===== src/rtl/div_mon_pkg.sv =====
// Shared types and default parameters for the divided-clock monitor.
package div_mon_pkg;

    localparam int unsigned DEF_CNT_W       = 8;
    localparam int unsigned DEF_LOCK_CNT    = 4;
    localparam int unsigned DEF_SYNC_STAGES = 2;

    typedef enum logic [1:0] {
        IDLE      = 2'd0,
        WAIT_RISE = 2'd1,
        MEASURE   = 2'd2
    } mon_state_e;

endpackage


===== src/rtl/sync_edge_det.sv =====
// Synchronizes an asynchronous input through a flop chain and
// produces a single-cycle pulse on its synchronized rising edge.
module sync_edge_det
    import div_mon_pkg::*;
#(
    parameter int unsigned SYNC_STAGES = DEF_SYNC_STAGES
) (
    input  logic clk,
    input  logic rst,
    input  logic sig_in,
    output logic sync_in,
    output logic rise
);

    logic [SYNC_STAGES-1:0] chain_q, chain_d;
    logic                   prev_q,  prev_d;

    // Next-state of the synchronizer chain and the delayed copy for edge detect
    always_comb begin
        chain_d = {chain_q[SYNC_STAGES-2:0], sig_in};
        prev_d  = chain_q[SYNC_STAGES-1];
    end

    // Register the chain; reset clears every stage
    always_ff @(posedge clk) begin
        if (rst) begin
            chain_q <= '0;
            prev_q  <= 1'b0;
        end else begin
            chain_q <= chain_d;
            prev_q  <= prev_d;
        end
    end

    assign sync_in = chain_q[SYNC_STAGES-1];
    assign rise    = sync_in & ~prev_q;

endmodule


===== src/rtl/div_monitor.sv =====
// Divided-clock monitor: measures rising-to-rising period and high time
// of sig_in in clk cycles, tracks period stability (lock) and flags a
// sticky timeout when no edge arrives within the counter range.
module div_monitor
    import div_mon_pkg::*;
#(
    parameter int unsigned CNT_W       = DEF_CNT_W,
    parameter int unsigned LOCK_CNT    = DEF_LOCK_CNT,
    parameter int unsigned SYNC_STAGES = DEF_SYNC_STAGES
) (
    input  logic             clk,
    input  logic             rst,
    input  logic             en,
    input  logic             sig_in,
    output logic [CNT_W-1:0] period,
    output logic [CNT_W-1:0] high_time,
    output logic             meas_valid,
    output logic             locked,
    output logic             timeout
);

    localparam int unsigned      MATCH_W    = $clog2(LOCK_CNT + 1);
    localparam logic [CNT_W-1:0] CNT_MAX    = '1;
    localparam logic [CNT_W-1:0] CNT_ONE    = CNT_W'(1);
    localparam logic [MATCH_W-1:0] MATCH_FULL = MATCH_W'(LOCK_CNT);
    localparam logic [MATCH_W-1:0] MATCH_ONE  = MATCH_W'(1);

    logic sync_in;
    logic rise;

    mon_state_e         state_q,   state_d;
    logic [CNT_W-1:0]   cnt_q,     cnt_d;
    logic [CNT_W-1:0]   hcnt_q,    hcnt_d;
    logic [CNT_W-1:0]   period_q,  period_d;
    logic [CNT_W-1:0]   high_q,    high_d;
    logic [CNT_W-1:0]   ref_q,     ref_d;
    logic [MATCH_W-1:0] match_q,   match_d;
    logic               mv_q,      mv_d;
    logic               locked_q,  locked_d;
    logic               timeout_q, timeout_d;

    sync_edge_det #(
        .SYNC_STAGES (SYNC_STAGES)
    ) u_sync (
        .clk     (clk),
        .rst     (rst),
        .sig_in  (sig_in),
        .sync_in (sync_in),
        .rise    (rise)
    );

    // Next-state logic: FSM, interval counters, lock tracking and timeout
    always_comb begin
        state_d   = state_q;
        cnt_d     = cnt_q;
        hcnt_d    = hcnt_q;
        period_d  = period_q;
        high_d    = high_q;
        ref_d     = ref_q;
        match_d   = match_q;
        mv_d      = 1'b0;
        timeout_d = timeout_q;

        if (!en) begin
            state_d = IDLE;
            cnt_d   = '0;
            hcnt_d  = '0;
            match_d = '0;
        end else begin
            unique case (state_q)
                IDLE: begin
                    state_d = WAIT_RISE;
                    cnt_d   = '0;
                    hcnt_d  = '0;
                end
                // cnt also runs while waiting so a dead input is flagged
                // even before the first edge is ever seen
                WAIT_RISE: begin
                    if (rise) begin
                        state_d = MEASURE;
                        cnt_d   = CNT_ONE;
                        hcnt_d  = CNT_ONE;
                    end else if (cnt_q == CNT_MAX) begin
                        timeout_d = 1'b1;
                        match_d   = '0;
                        cnt_d     = '0;
                        hcnt_d    = '0;
                    end else begin
                        cnt_d = cnt_q + CNT_ONE;
                    end
                end
                MEASURE: begin
                    if (rise) begin
                        period_d  = cnt_q;
                        high_d    = hcnt_q;
                        mv_d      = 1'b1;
                        timeout_d = 1'b0;
                        cnt_d     = CNT_ONE;
                        hcnt_d    = CNT_ONE;
                        if (cnt_q == ref_q) begin
                            if (match_q != MATCH_FULL) begin
                                match_d = match_q + MATCH_ONE;
                            end
                        end else begin
                            ref_d   = cnt_q;
                            match_d = MATCH_ONE;
                        end
                    end else if (cnt_q == CNT_MAX) begin
                        state_d   = WAIT_RISE;
                        timeout_d = 1'b1;
                        match_d   = '0;
                        cnt_d     = '0;
                        hcnt_d    = '0;
                    end else begin
                        cnt_d  = cnt_q + CNT_ONE;
                        hcnt_d = hcnt_q + CNT_W'(sync_in);
                    end
                end
                default: begin
                    state_d = IDLE;
                end
            endcase
        end

        locked_d = (match_d == MATCH_FULL);
    end

    // State and registered outputs
    always_ff @(posedge clk) begin
        if (rst) begin
            state_q   <= IDLE;
            cnt_q     <= '0;
            hcnt_q    <= '0;
            period_q  <= '0;
            high_q    <= '0;
            ref_q     <= '0;
            match_q   <= '0;
            mv_q      <= 1'b0;
            locked_q  <= 1'b0;
            timeout_q <= 1'b0;
        end else begin
            state_q   <= state_d;
            cnt_q     <= cnt_d;
            hcnt_q    <= hcnt_d;
            period_q  <= period_d;
            high_q    <= high_d;
            ref_q     <= ref_d;
            match_q   <= match_d;
            mv_q      <= mv_d;
            locked_q  <= locked_d;
            timeout_q <= timeout_d;
        end
    end

    assign period     = period_q;
    assign high_time  = high_q;
    assign meas_valid = mv_q;
    assign locked     = locked_q;
    assign timeout    = timeout_q;

endmodule

===== config.mk =====
export PLATFORM = asap7
export DESIGN_NAME = div_monitor
export DESIGN_NICKNAME = d
export VERILOG_FILES = /design/src/rtl/div_mon_pkg.sv /design/src/rtl/sync_edge_det.sv /design/src/rtl/div_monitor.sv
export SDC_FILE = /design/constraint.sdc
export NUM_CORES = 1
export LEC_CHECK = 0
export ABC_AREA = 1
export BUFFER_PORTS_ARGS = -buffer_cell BUFx2_ASAP7_75t_R
export CAP_MARGIN = 20
export CORE_MARGIN = 1.5
export CORE_UTILIZATION = 64
export CORNER = TC
export DETAILED_ROUTE_END_ITERATION = 8
export PLACE_DENSITY = 0.86
export SKIP_LAST_GASP = 1
export SLEW_MARGIN = 5
export SYNTH_ARGS = -nofsm -noshare
export SYNTH_HDL_FRONTEND = slang
export SYNTH_SLANG_ARGS = --single-unit

===== constraint.sdc =====
# times in ps, capacitances in fF
create_clock -name clk -period 450 [get_ports clk]
set_input_delay 45 -clock clk [delete_from_list [all_inputs] [get_ports clk]]
set_output_delay 45 -clock clk [all_outputs]
set_load 0.5 [all_outputs]

Word level (Yosys, flattened, before mapping)

Cells that the tools add are included.

Logic and storage cells: 67
Input bits: 4
Bits in registers: 51
Output and inout bits: 19

Bitwise operators: 5
Reductions and logical operators: 12
Add/sub/neg operators: 3
Mux-type cells: 24
Eq/ne operators: 11

Operator list:

| operator            | count |
|---|---|
| $mux 8              | 6 |
| $pmux 8 s3          | 1 |
| $mux 3              | 6 |
| $pmux 8 s2          | 1 |
| $reduce_and 3->1    | 3 |
| $add 8x1->8         | 1 |
| $add 8x1->8 const B | 1 |
| $eq 8x8->1          | 1 |
| $eq 8x8->1 const B  | 1 |
| $ne 2x2->1 const B  | 4 |
| $mux 2              | 3 |
| $ne 3x3->1 const B  | 2 |
| $pmux 2 s3          | 1 |
| $pmux 3 s2          | 1 |
| $mux 1              | 4 |
| $not 1->1           | 4 |
| $reduce_and 4->1    | 1 |
| $reduce_bool 2->1   | 2 |
| $reduce_or 2->1     | 2 |
| $add 3x1->3 const B | 1 |
| $eq 3x3->1 const B  | 1 |
| $reduce_bool 3->1   | 1 |
| $reduce_or 3->1     | 1 |
| $eq 2x1->1 const B  | 1 |
| other kinds (5)     | 5 |

Logic depth before layout (Yosys ltp)

Gate-level depths: netlist of the first run.

Depth after elaboration: 7
Mapped depth: 8
Mapped depth without buffers: 8

Modules after synthesis

Synthesis of the first run repeated with hierarchy kept, for this count alone.

Cells, all modules: 280
Area total of the unflattened synthesis: 37.456 um^2

Modules (own cells, without submodules):

| module        | times used | area an instance (um^2) | cells each |
|---|---|---|---|
| div_monitor   | 1          | 36.100                  | 270 |
| sync_edge_det | 1          | 1.356                   | 10 |

Least setup slack after synthesis of the first run

Ideal clock, no wire load.

Path kind: reg-to-reg
Start: register cnt_q[0]
End: register hcnt_q[1]
Path slack: 188.1 ps
Library setup time: 20.1 ps
Period minus slack after synthesis: 261.9 ps
Buffers on the path: 0
Cell stages (with the launch flop): 9
Data arrival time: 241.8 ps
Cell sequence: DFFHQNx1 -> NOR2x2 -> NAND3x2 -> INVx2 -> NAND2x2 -> AOI21x1 -> INVx4 -> OR2x2 -> AND3x2

Word-level cells in the longest chain between the ends: 4

Ends and longest elaborated chain:

| item                   | RTL line                              | source |
|---|---|---|
| start, declared        | div_monitor.sv:32                     | `logic [CNT_W-1:0] cnt_q, cnt_d;` |
| start signal, assigned | div_monitor.sv:143                    | `cnt_q <= cnt_d;` |
| $eq 8x8->1 (*)         | div_monitor.sv:83, div_monitor.sv:108 |  |
| $mux 8                 | div_monitor.sv:108                    | `end else if (cnt_q == CNT_MAX) begin` |
| $mux 8                 | div_monitor.sv:93                     | `if (rise) begin` |
| $pmux 8 s3             | div_monitor.sv:70                     | `unique case (state_q)` |
| end signal, assigned   | div_monitor.sv:144                    | `hcnt_q <= hcnt_d;` |
| end, declared          | div_monitor.sv:33                     | `logic [CNT_W-1:0] hcnt_q, hcnt_d;` |

Every way passes the cells marked *; elsewhere a longest branch is shown, timed or not.
A chain may end at the register's enable or synchronous reset.

Worst setup path after layout of the first run

Start: register u_sync.chain_q[1]
End: register hcnt_q[4]

Word-level cells in the longest chain between the ends: 4

Ends and longest elaborated chain:

| item                   | RTL line            | source |
|---|---|---|
| start, declared        | sync_edge_det.sv:15 | `logic [SYNC_STAGES-1:0] chain_q, chain_d;` |
| start signal, assigned | sync_edge_det.sv:30 | `chain_q <= chain_d;` |
| $add 8x1->8            | div_monitor.sv:116  | `hcnt_d = hcnt_q + CNT_W'(sync_in);` |
| $mux 8                 | div_monitor.sv:108  |  |
| $mux 8                 | div_monitor.sv:93   |  |
| $pmux 8 s3             | div_monitor.sv:70   |  |

Several ways; a longest one is shown, not always the timed one.

==> results of run 1 <==
[metal layers]
layer  global-route usage [%]  share of wire [%]
M2                       14.2                 42
M3                       13.0                 49
M4                       2.09                5.6
M5                       1.83                2.5
M6                          0                  0
M7                          0                  0
[worst min-delay path, stage by stage]
cell and delay, ps:
BUFx2 15, BUFx2 17, AND2x2 19
[per-stage QoR]
step                instance area, um^2  cells  power (uW)
detailed placement                 39.2    344         151
CTS                                40.2    353         211
floorplan                          36.9    274         150
finish                             40.2    353         210
global placement                   39.2    344         151
global route                       40.2    353         216
[how the worst max path moves through the flow]
stage,from,endpoint,slack (ps),depth (start not counted)
2_1_floorplan,cnt_q[0],hcnt_q[1],188,8
3_3_place_gp,cnt_q[0],hcnt_q[1],181,8
3_5_place_dp,u_sync.chain_q[1],hcnt_q[4],174,7
4_1_cts,u_sync.chain_q[1],hcnt_q[4],168,7
5_1_grt,u_sync.chain_q[1],hcnt_q[4],156,7
6_report,u_sync.chain_q[1],hcnt_q[4],167,7
[logic make-up (layout without fill, tap and decap cells)]
kind of cell / after synthesis / count (layout)
simple gates: 88 / 88
compound gates: 65 / 65
buf+inv: 59 / 84
flops: 51 / 51
xor+xnor: 11 / 11
[placed cells by master, fill, tap and decap left out]
cell type	instances
OR2x2	1
XOR2x2	2
AOI21x1	19
NOR3x1	3
NAND2x1	23
XNOR2x2	4
NOR2x2	8
AND4x1	1
OR3x1	1
INVx3	1
OR4x1	1
OA211x2	2
AO21x1	5
AND2x2	8
AO22x1	7
NAND3x1	4
INVx2	5
INVx6	1
AO22x2	9
OA21x2	16
OAI21x1	7
INVx5	1
NAND3x2	1
INVx4	1
CKINVDCx5p33	1
NOR2x1	20
AND2x4	1
DFFHQNx1	51
BUFx2	28
XNOR2x1	5
AND3x1	9
AND3x2	1
NAND2x2	6
INVx1	46
[power groups by stage]
stage | registers [uW] | clock network, uW | logic, uW
2_1_floorplan | 140 | 0 | 9.76
3_3_place_gp | 140 | 0 | 10.5
3_5_place_dp | 140 | 0 | 10.6
4_1_cts | 134 | 66.0 | 10.8
5_1_grt | 134 | 70.4 | 11.2
6_report | 134 | 65.5 | 10.7
[sequential cells by signal, summed over array words and instances, names as in the netlist]
signal          count
state_q             2
high_time           8
ref_q               8
u_sync.chain_q      2
match_q             3
period              8
cnt_q               8
u_sync.prev_q       1
meas_valid          1
hcnt_q              8
timeout             1
locked              1
[final cells by class]
type | count | area, um^2
Clock buffer | 5 | 0.365
Clock inverter | 3 | 0.539
Fill cell | 273 | 14.9
Inverter | 53 | 2.46
Multi-Input combinational cell | 164 | 18.7
Sequential cell | 51 | 14.9
Tap cell | 54 | 1.57
Timing Repair Buffer | 23 | 1.68
==> impl_metrics.toml, run 1 <==
[outcome]
status = "finished, final reports clean"

[final_layout]
nets = 302
layout-area-overhead-vs-synth_pct = 9.09
drive_gt1_share_pct = 32.4
insertedDiodeCount = 0
utilization_pct = 73.0

[yosys]
syn_area_um2 = 36.9
synth_cell_types = 35
synth-seq-cells = 51
synth-compound-area-share_pct = 20.5
synth_top_area_share_pct = 40.3
yosysSeqAreaShare_pct = 40.3
syn_avg_cell_area_um2 = 0.135
synth_common_cells = "DFFHQNx1 (51), INVx1 (46), NAND2x1 (23)"
synth_comb_area_leader = "simple AND/OR/NAND/NOR gates"
synth-adder-area-share_pct = 0
syn-instance-count = 274
yosys.area.top_type = "DFFHQNx1"
synth.most_common_cell = "DFFHQNx1"
synth-xor-area-share_pct = 4.98
syn_nets = 278
yosys.area_share.simple_pct = 25.3
yosys_most_used_dff = "DFFHQNx1"
yosys_warnings = 1
synthTopCellsByArea = "DFFHQNx1 (40%), AOI21x1 (6.0%), INVx1 (5.5%), NAND2x1 (5.5%), NOR2x1 (4.7%)"
ys_async_sr_fraction_pct = 0

[cts]
cts.repair.resized = 0
clk_latency_ps = 62
clk_pin_slew_ps = 51
clock_sinks = 51
numCtsBuffers = 5
cts_tree = "done"
ctsHtreeMaxLevel = 2
cts.path.max_buffers = 2
root_buffer = "BUFx2"
cts_hold_buf = 1
cts_setup_buffers = 0

[power_and_ir_drop]
internal_power_uw = 153
p_seq_share_pct = 63.8
leakagePower_uw = 0.0369
switching_share_pct = 27.1
combinationalPowerShare_pct = 5.1
powerDensity_nw_per_um2 = 5230
irDropWorstVdd_mv = 1.48
clockPowerShare_pct = 31.1
p_sw_uw = 57.1

[global_routing]
grt_overflow = 0
grtUsageTotal_pct = 6.44
grt_max_degree = 19
grt_pass1_vias = 2114
grt_pass1_wl_um = 936

[placement]
place_hpwl_um = 432
place.gp.congestion = 0.507
port_buffers = 22
dp_slack_ps = 174

[floorplan]
die_h_um = 10.6
dieArea_um2 = 112
core_um2 = 55.1
initial_core_util_pct = 66.9
ios = 23
die_x_um = 10.6
rows = 27

[setup_path]
r2r_cells = 7
max_stage_delay_ps = 86
cp_top_family = "simple AND/OR/NAND/NOR gates"
rr_startpoint = "u_sync.chain_q[1]"
critPathMaxFanout = 6
path_cells = "INVx1 > NAND2x1 > AND2x2 > AOI21x1 > NAND2x1 > AND2x2 > NOR3x1"
start_kind = "flip-flop"
worstSetupPathType = "flip-flop to flip-flop"
crit_buf_inv = 1
required_ps = 497
r2r_slack_ps = 167
cp.arrival_ps = 330
timing.rr.end = "hcnt_q[4]"
crit_slowest_cell = "DFFHQNx1"
critPathCaptureType = "flip-flop"

[worst_hold_path]
holdCritStartpoint = "sig_in"
holdCritPathClass = "primary input to flip-flop"
holdPathEnd = "u_sync.chain_q[0]"
whs_path_depth = 3

[route]
ant_nets = 0
wl_per_cell_um = 1.56
viasPerCell = 6.18
first_pass_iters = 3
vias = 2180
drc = 0
wl_m3_um = 272
wl_um = 550
wl_m4_um = 31
wl_m2_um = 231
drt_iter0_drc = 72

[sta]
setup_viol = 0
slew_violations = 0
relSlewSlack_pct = 67.0
finalClockSkew_ps = 7.54
tightest_slew_ps = 105
period_minus_slack_ps = 283
hold_viol = 0
fmax_mhz = 3530
period_share_pct = 62.9
whs_ps = 12.4
setup_ws_ps = 167
fin_setup_tns_ps = 0
grt_setup_unrepaired = "false"

[job]
drv_cap = 0
No activity file was read; power rests on OpenSTA's default activity.
==> run 2, diff against run 1 <==
--- a/config.mk
+++ b/config.mk
@@ -9,10 +9,10 @@
 export BUFFER_PORTS_ARGS = -buffer_cell BUFx2_ASAP7_75t_R
 export CAP_MARGIN = 20
 export CORE_MARGIN = 1.5
-export CORE_UTILIZATION = 64
+export CORE_UTILIZATION = 60
 export CORNER = TC
 export DETAILED_ROUTE_END_ITERATION = 8
-export PLACE_DENSITY = 0.86
+export PLACE_DENSITY = 0.82
 export SKIP_LAST_GASP = 1
 export SLEW_MARGIN = 5
 export SYNTH_ARGS = -nofsm -noshare
==> constraint.sdc (replaced) <==
# times in ps, capacitances in fF
create_clock -name clk -period 300 [get_ports clk]
set_input_delay 30 -clock clk [delete_from_list [all_inputs] [get_ports clk]]
set_output_delay 30 -clock clk [all_outputs]
set_load 0.5 [all_outputs]
==> impl_metrics.toml, run 2 (synthesis results as in run 1) <==
[setup_path]
r2r_cells = 8
start_kind = "flip-flop"
critPathMaxFanout = 6
timing.rr.end = "hcnt_q[1]"
critPathCaptureType = "flip-flop"
required_ps = 346
cp.arrival_ps = 325
r2r_slack_ps = 21
worstSetupPathType = "flip-flop to flip-flop"
rr_startpoint = "cnt_q[0]"

[route]
wl_um = 536
top_layer = "M5"
wl_per_cell_um = 1.50
viasPerCell = 5.93
vias = 2122
ant_nets = 0
wl_m2_um = 227
drc = 0
first_pass_iters = 2
wl_m4_um = 35
drt_iter0_drc = 68
wl_m3_um = 261

[job]
drv_cap = 0

[global_routing]
grtUsageTotal_pct = 5.67
grt_pass1_vias = 2009
grt_max_degree = 18
grt_overflow = 0
grt_pass1_wl_um = 905

[final_layout]
utilization_pct = 69.2
insertedDiodeCount = 0
layout_commonest_cell = "DFFHQNx1"
nets = 305
drive_gt1_share_pct = 33.1
final_cell_mix = "DFFHQNx1 (51), INVx1 (46), BUFx2 (31), NAND2x1 (23), NOR2x1 (20)"
num-fill-cells = 318
layout-area-overhead-vs-synth_pct = 10.4

[cts]
ctsHtreeMaxLevel = 2
clock_sinks = 51
clk_latency_ps = 57
cts_tree = "done"
cts.repair.resized = 0
clk_pin_slew_ps = 45
numCtsBuffers = 5
cts.path.max_buffers = 2
root_buffer = "BUFx2"

[floorplan]
initial_core_util_pct = 62.7
rows = 28
core_um2 = 58.8
die_x_um = 10.8
dieArea_um2 = 117
ios = 23
die_h_um = 10.8

[worst_hold_path]
holdCritPathClass = "primary input to flip-flop"
whs_path_depth = 4
holdPathEnd = "state_q[0]"
holdCritStartpoint = "rst"

[power_and_ir_drop]
leakagePower_uw = 0.0378
powerDensity_nw_per_um2 = 8570
irDropWorstVdd_mv = 3.14
power_uw = 349

[placement]
port_buffers = 22
place_hpwl_um = 413
place.gp.congestion = 0.511

[sta]
grt_setup_unrepaired = "false"
fmax_mhz = 3580
finalClockSkew_ps = 5.62
hold_viol = 0
fin_setup_tns_ps = 0
relSlewSlack_pct = 75.0
slew_violations = 0
period_share_pct = 93.2
period_minus_slack_ps = 279
setup_viol = 0
tightest_slew_ps = 79.9

[outcome]
status = "finished, final reports clean"
-- run 2: layout make-up --
cell class | count | area, um^2 | share of cell area (%)
timing repair buffer | 26 | 1.91 | 4.69
tap | 56 | 1.63 | 4.01
clock buffer | 8 | 1.08 | 2.65
sequential | 51 | 14.9 | 36.5
inverter | 53 | 2.46 | 6.06
multi-input combinational | 164 | 18.7 | 46.0
-- run 2: critical path: stages, from the launching register on --
cell and delay (ps):
DFFHQNx1 86, NOR2x2 26, NAND3x2 23, INVx2 13, NAND2x2 16, AOI21x1 30, INVx4 23, OR2x2 23
AND3x2 26
-- run 2: worst max path at each step --
stage	endpoint	startpoint	slack [ps]	depth (start not counted)
final	hcnt_q[1]	cnt_q[0]	21	8
after global routing	hcnt_q[1]	cnt_q[0]	14	8
after CTS	hcnt_q[1]	cnt_q[0]	22	8
after detailed placement	hcnt_q[1]	cnt_q[0]	24	8
after global placement	hcnt_q[1]	cnt_q[0]	30	8
after floorplan	hcnt_q[1]	cnt_q[0]	38	8
-- run 2: routing by layer --
layer	global-route usage (%)	vias up
M7	0	-
M6	0	0
M5	1.48	0
M4	2.09	18
M3	11.3	77
M2	12.6	1115
M1	-	912
-- run 2: through the flow --
step | instance area [um^2] | std cells | hold slack [ps] | worst slack [ps]
after floorplan | 36.9 | 274 | 37.0 | 38.1
after global placement | 39.4 | 347 | 50.0 | 29.8
after detailed placement | 39.4 | 347 | 49.6 | 24.1
after CTS | 40.6 | 357 | 0.661 | 21.6
after global routing | 40.7 | 358 | 11.4 | 13.8
final | 40.7 | 358 | 14.7 | 20.5
-- run 2: timing repair --
action	4_1_cts	5_1_grt
setup buffers	0	0
hold buffers	2	1
hold endpoints to repair	2	1
-- run 2: report_power, final --
part / total (uW) / switching (uW) / internal [uW]
Combinational: 16.9 / 11.3 / 5.58
Clock: 131 / 63.5 / 67.2
Sequential: 201 / 1.21 / 200
Total: 349 / 76.0 / 273
==> run 3, diff against run 2 <==
--- a/config.mk
+++ b/config.mk
@@ -14,7 +14,9 @@
 export DETAILED_ROUTE_END_ITERATION = 8
 export PLACE_DENSITY = 0.82
 export SKIP_LAST_GASP = 1
-export SLEW_MARGIN = 5
+export SLEW_MARGIN = 20
 export SYNTH_ARGS = -nofsm -noshare
 export SYNTH_HDL_FRONTEND = slang
+export SYNTH_HIERARCHICAL = 1
+export SYNTH_MINIMUM_KEEP_SIZE = 0
 export SYNTH_SLANG_ARGS = --single-unit
==> impl_metrics.toml, run 3 <==
[outcome]
status = "finished, final reports clean"

[power_and_ir_drop]
powerDensity_nw_per_um2 = 8260
irDropWorstVdd_mv = 2.73
leakagePower_uw = 0.0384

[cts]
clk_pin_slew_ps = 46
cts_tree = "done"
cts.repair.resized = 0
clock_sinks = 51
numCtsBuffers = 5
cts_setup_buffers = 0
ctsHtreeMaxLevel = 2
cts.path.max_buffers = 2
root_buffer = "BUFx2"
clk_latency_ps = 59

[floorplan]
die_h_um = 10.9
dieArea_um2 = 119
ios = 23
initial_core_util_pct = 62.8
rows = 28
die_x_um = 10.9
core_um2 = 59.6

[sta]
slew_violations = 0
setup_ws_ps = 23.0
hold_viol = 0
fmax_mhz = 3610
relSlewSlack_pct = 55.6
period_share_pct = 92.3
setup_viol = 0
period_minus_slack_ps = 277
finalClockSkew_ps = 6.48
fin_setup_tns_ps = 0
tightest_slew_ps = 142
grt_setup_unrepaired = "false"

[final_layout]
final_cell_area_um2 = 41.4
nets = 312
drive_gt1_share_pct = 29.4
layout_commonest_cell = "DFFHQNx1"
final_cell_mix = "DFFHQNx1 (51), INVx1 (50), BUFx2 (29), NOR2x1 (25), NAND2x1 (20)"
insertedDiodeCount = 0
num-fill-cells = 329
layout-area-overhead-vs-synth_pct = 10.5

[yosys]
synth_common_cells = "DFFHQNx1 (51), INVx1 (50), NOR2x1 (25)"
yosys.area.top_type = "DFFHQNx1"
syn-instance-count = 280
synthTopCellsByArea = "DFFHQNx1 (40%), INVx1 (5.8%), NOR2x1 (5.8%), AO22x1 (5.6%), AOI21x1 (5.6%)"
synth_cell_types = 31
yosys_most_used_dff = "DFFHQNx1"
synth_top_area_share_pct = 39.7
synth-seq-cells = 51
syn_nets = 284
synth.most_common_cell = "DFFHQNx1"
yosys_warnings = 33
syn_avg_cell_area_um2 = 0.134
yosysSeqAreaShare_pct = 39.7
syn_area_um2 = 37.5
ys_async_sr_fraction_pct = 0

[route]
drc = 0
drt_iter0_drc = 43
ant_nets = 0
wl_per_cell_um = 1.58
first_pass_iters = 2
wl_um = 578
vias = 2249
viasPerCell = 6.16

[global_routing]
grt_pass1_wl_um = 966
grtUsagem4_pct = 2.09
m3_usage_pct = 13.3
grt_max_degree = 18
m2_usage_pct = 13.0
grtUsageTotal_pct = 6.20
grt_overflow = 0
busiest_layer = "M3"
grt_pass1_vias = 2159

[setup_path]
critPathMaxFanout = 16
worstSetupPathType = "flip-flop to flip-flop"
critPathCaptureType = "flip-flop"
start_kind = "flip-flop"
required_ps = 347
cp.arrival_ps = 324

[placement]
dp_slack_ps = 27.9
place.gp.congestion = 0.511
port_buffers = 22
place_hpwl_um = 452
place_area_um2 = 40.2

[job]
drv_cap = 0

[worst_hold_path]
holdCritPathClass = "primary input to flip-flop"
run 3: cell types whose count changed in the layout (fill, tap and decap cells not counted), sizes merged, moves of 2 or more:
cell / previous run / this run
NAND2: 29 / 24
NAND3: 5 / 3
OAI21: 7 / 10
XOR2: 2 / 11
AND2: 9 / 2
INV: 53 / 55
AO21: 5 / 7
AND3: 10 / 12
NOR2: 28 / 32
OR3: 1 / 3
run 3: worst max-delay path: stages (launching register included):
cell and delay, ps:
DFFHQNx1 86, INVx3 19, NOR2x2 21, AND3x4 33, OAI21x1 50, AOI21x1 26, OA21x2 25
run 3: cell type report:
cell class	instances	area, um^2	area share (%)
multi-input cells	169	19.4	46.9
flip-flops and latches	51	14.9	35.9
inverters	54	2.46	5.95
repair buffers	27	2.01	4.86
well taps	56	1.63	3.94
clock buffers	7	0.919	2.22
clock inverters	1	0.102	0.246
run 3: routing by layer:
layer	vias to the layer above	routed length, um
M7	-	0
M6	0	0
M5	0	13
M4	21	28
M3	66	304
M2	1222	231
M1	940	-
run 3: worst paths after layout:
path,cells after the start,to,slack (ps),from
max,6,ref_q[3],23,state_q[0]
min,4,state_q[0],9,rst
max reg2reg,6,ref_q[3],23,state_q[0]
min reg2reg,1,u_sync/chain_q[1],49,u_sync/chain_q[0]
run 3: power by group:
part	leakage, uW	internal [uW]	switching [uW]
Clock	0.00132	58.4	67.2
Combinational	0.0259	5.27	10.3
Sequential	0.0112	200	1.17
run 3: cell families (layout without fill, tap and decap cells):
group	Yosys count	after routing	share of synthesized area (%)
buffers and inverters	60	89	8.49
DFF	51	51	39.7
xor gates and xnor gates	20	20	8.68
and+or+nand+nor	78	78	21.4
AOI/OAI and AO/OA	71	71	21.7
run 3: per-stage QoR:
stage                     hold slack [ps]  std cells  total power [uW]  utilization, %
final                                9.12        365               342            69.5
after global placement               49.4        355               225            67.5
after CTS                            7.45        365               343            69.5
after detailed placement             50.2        355               226            67.5
after global routing                 5.51        365               349            69.5
after floorplan                      25.5        280               223               -
run 3: timing repair:
item | CTS | global route
endpoints found under the setup margin | 0 | 0
hold buffers | 2 | 0
endpoints found under the hold margin | 1 | 0
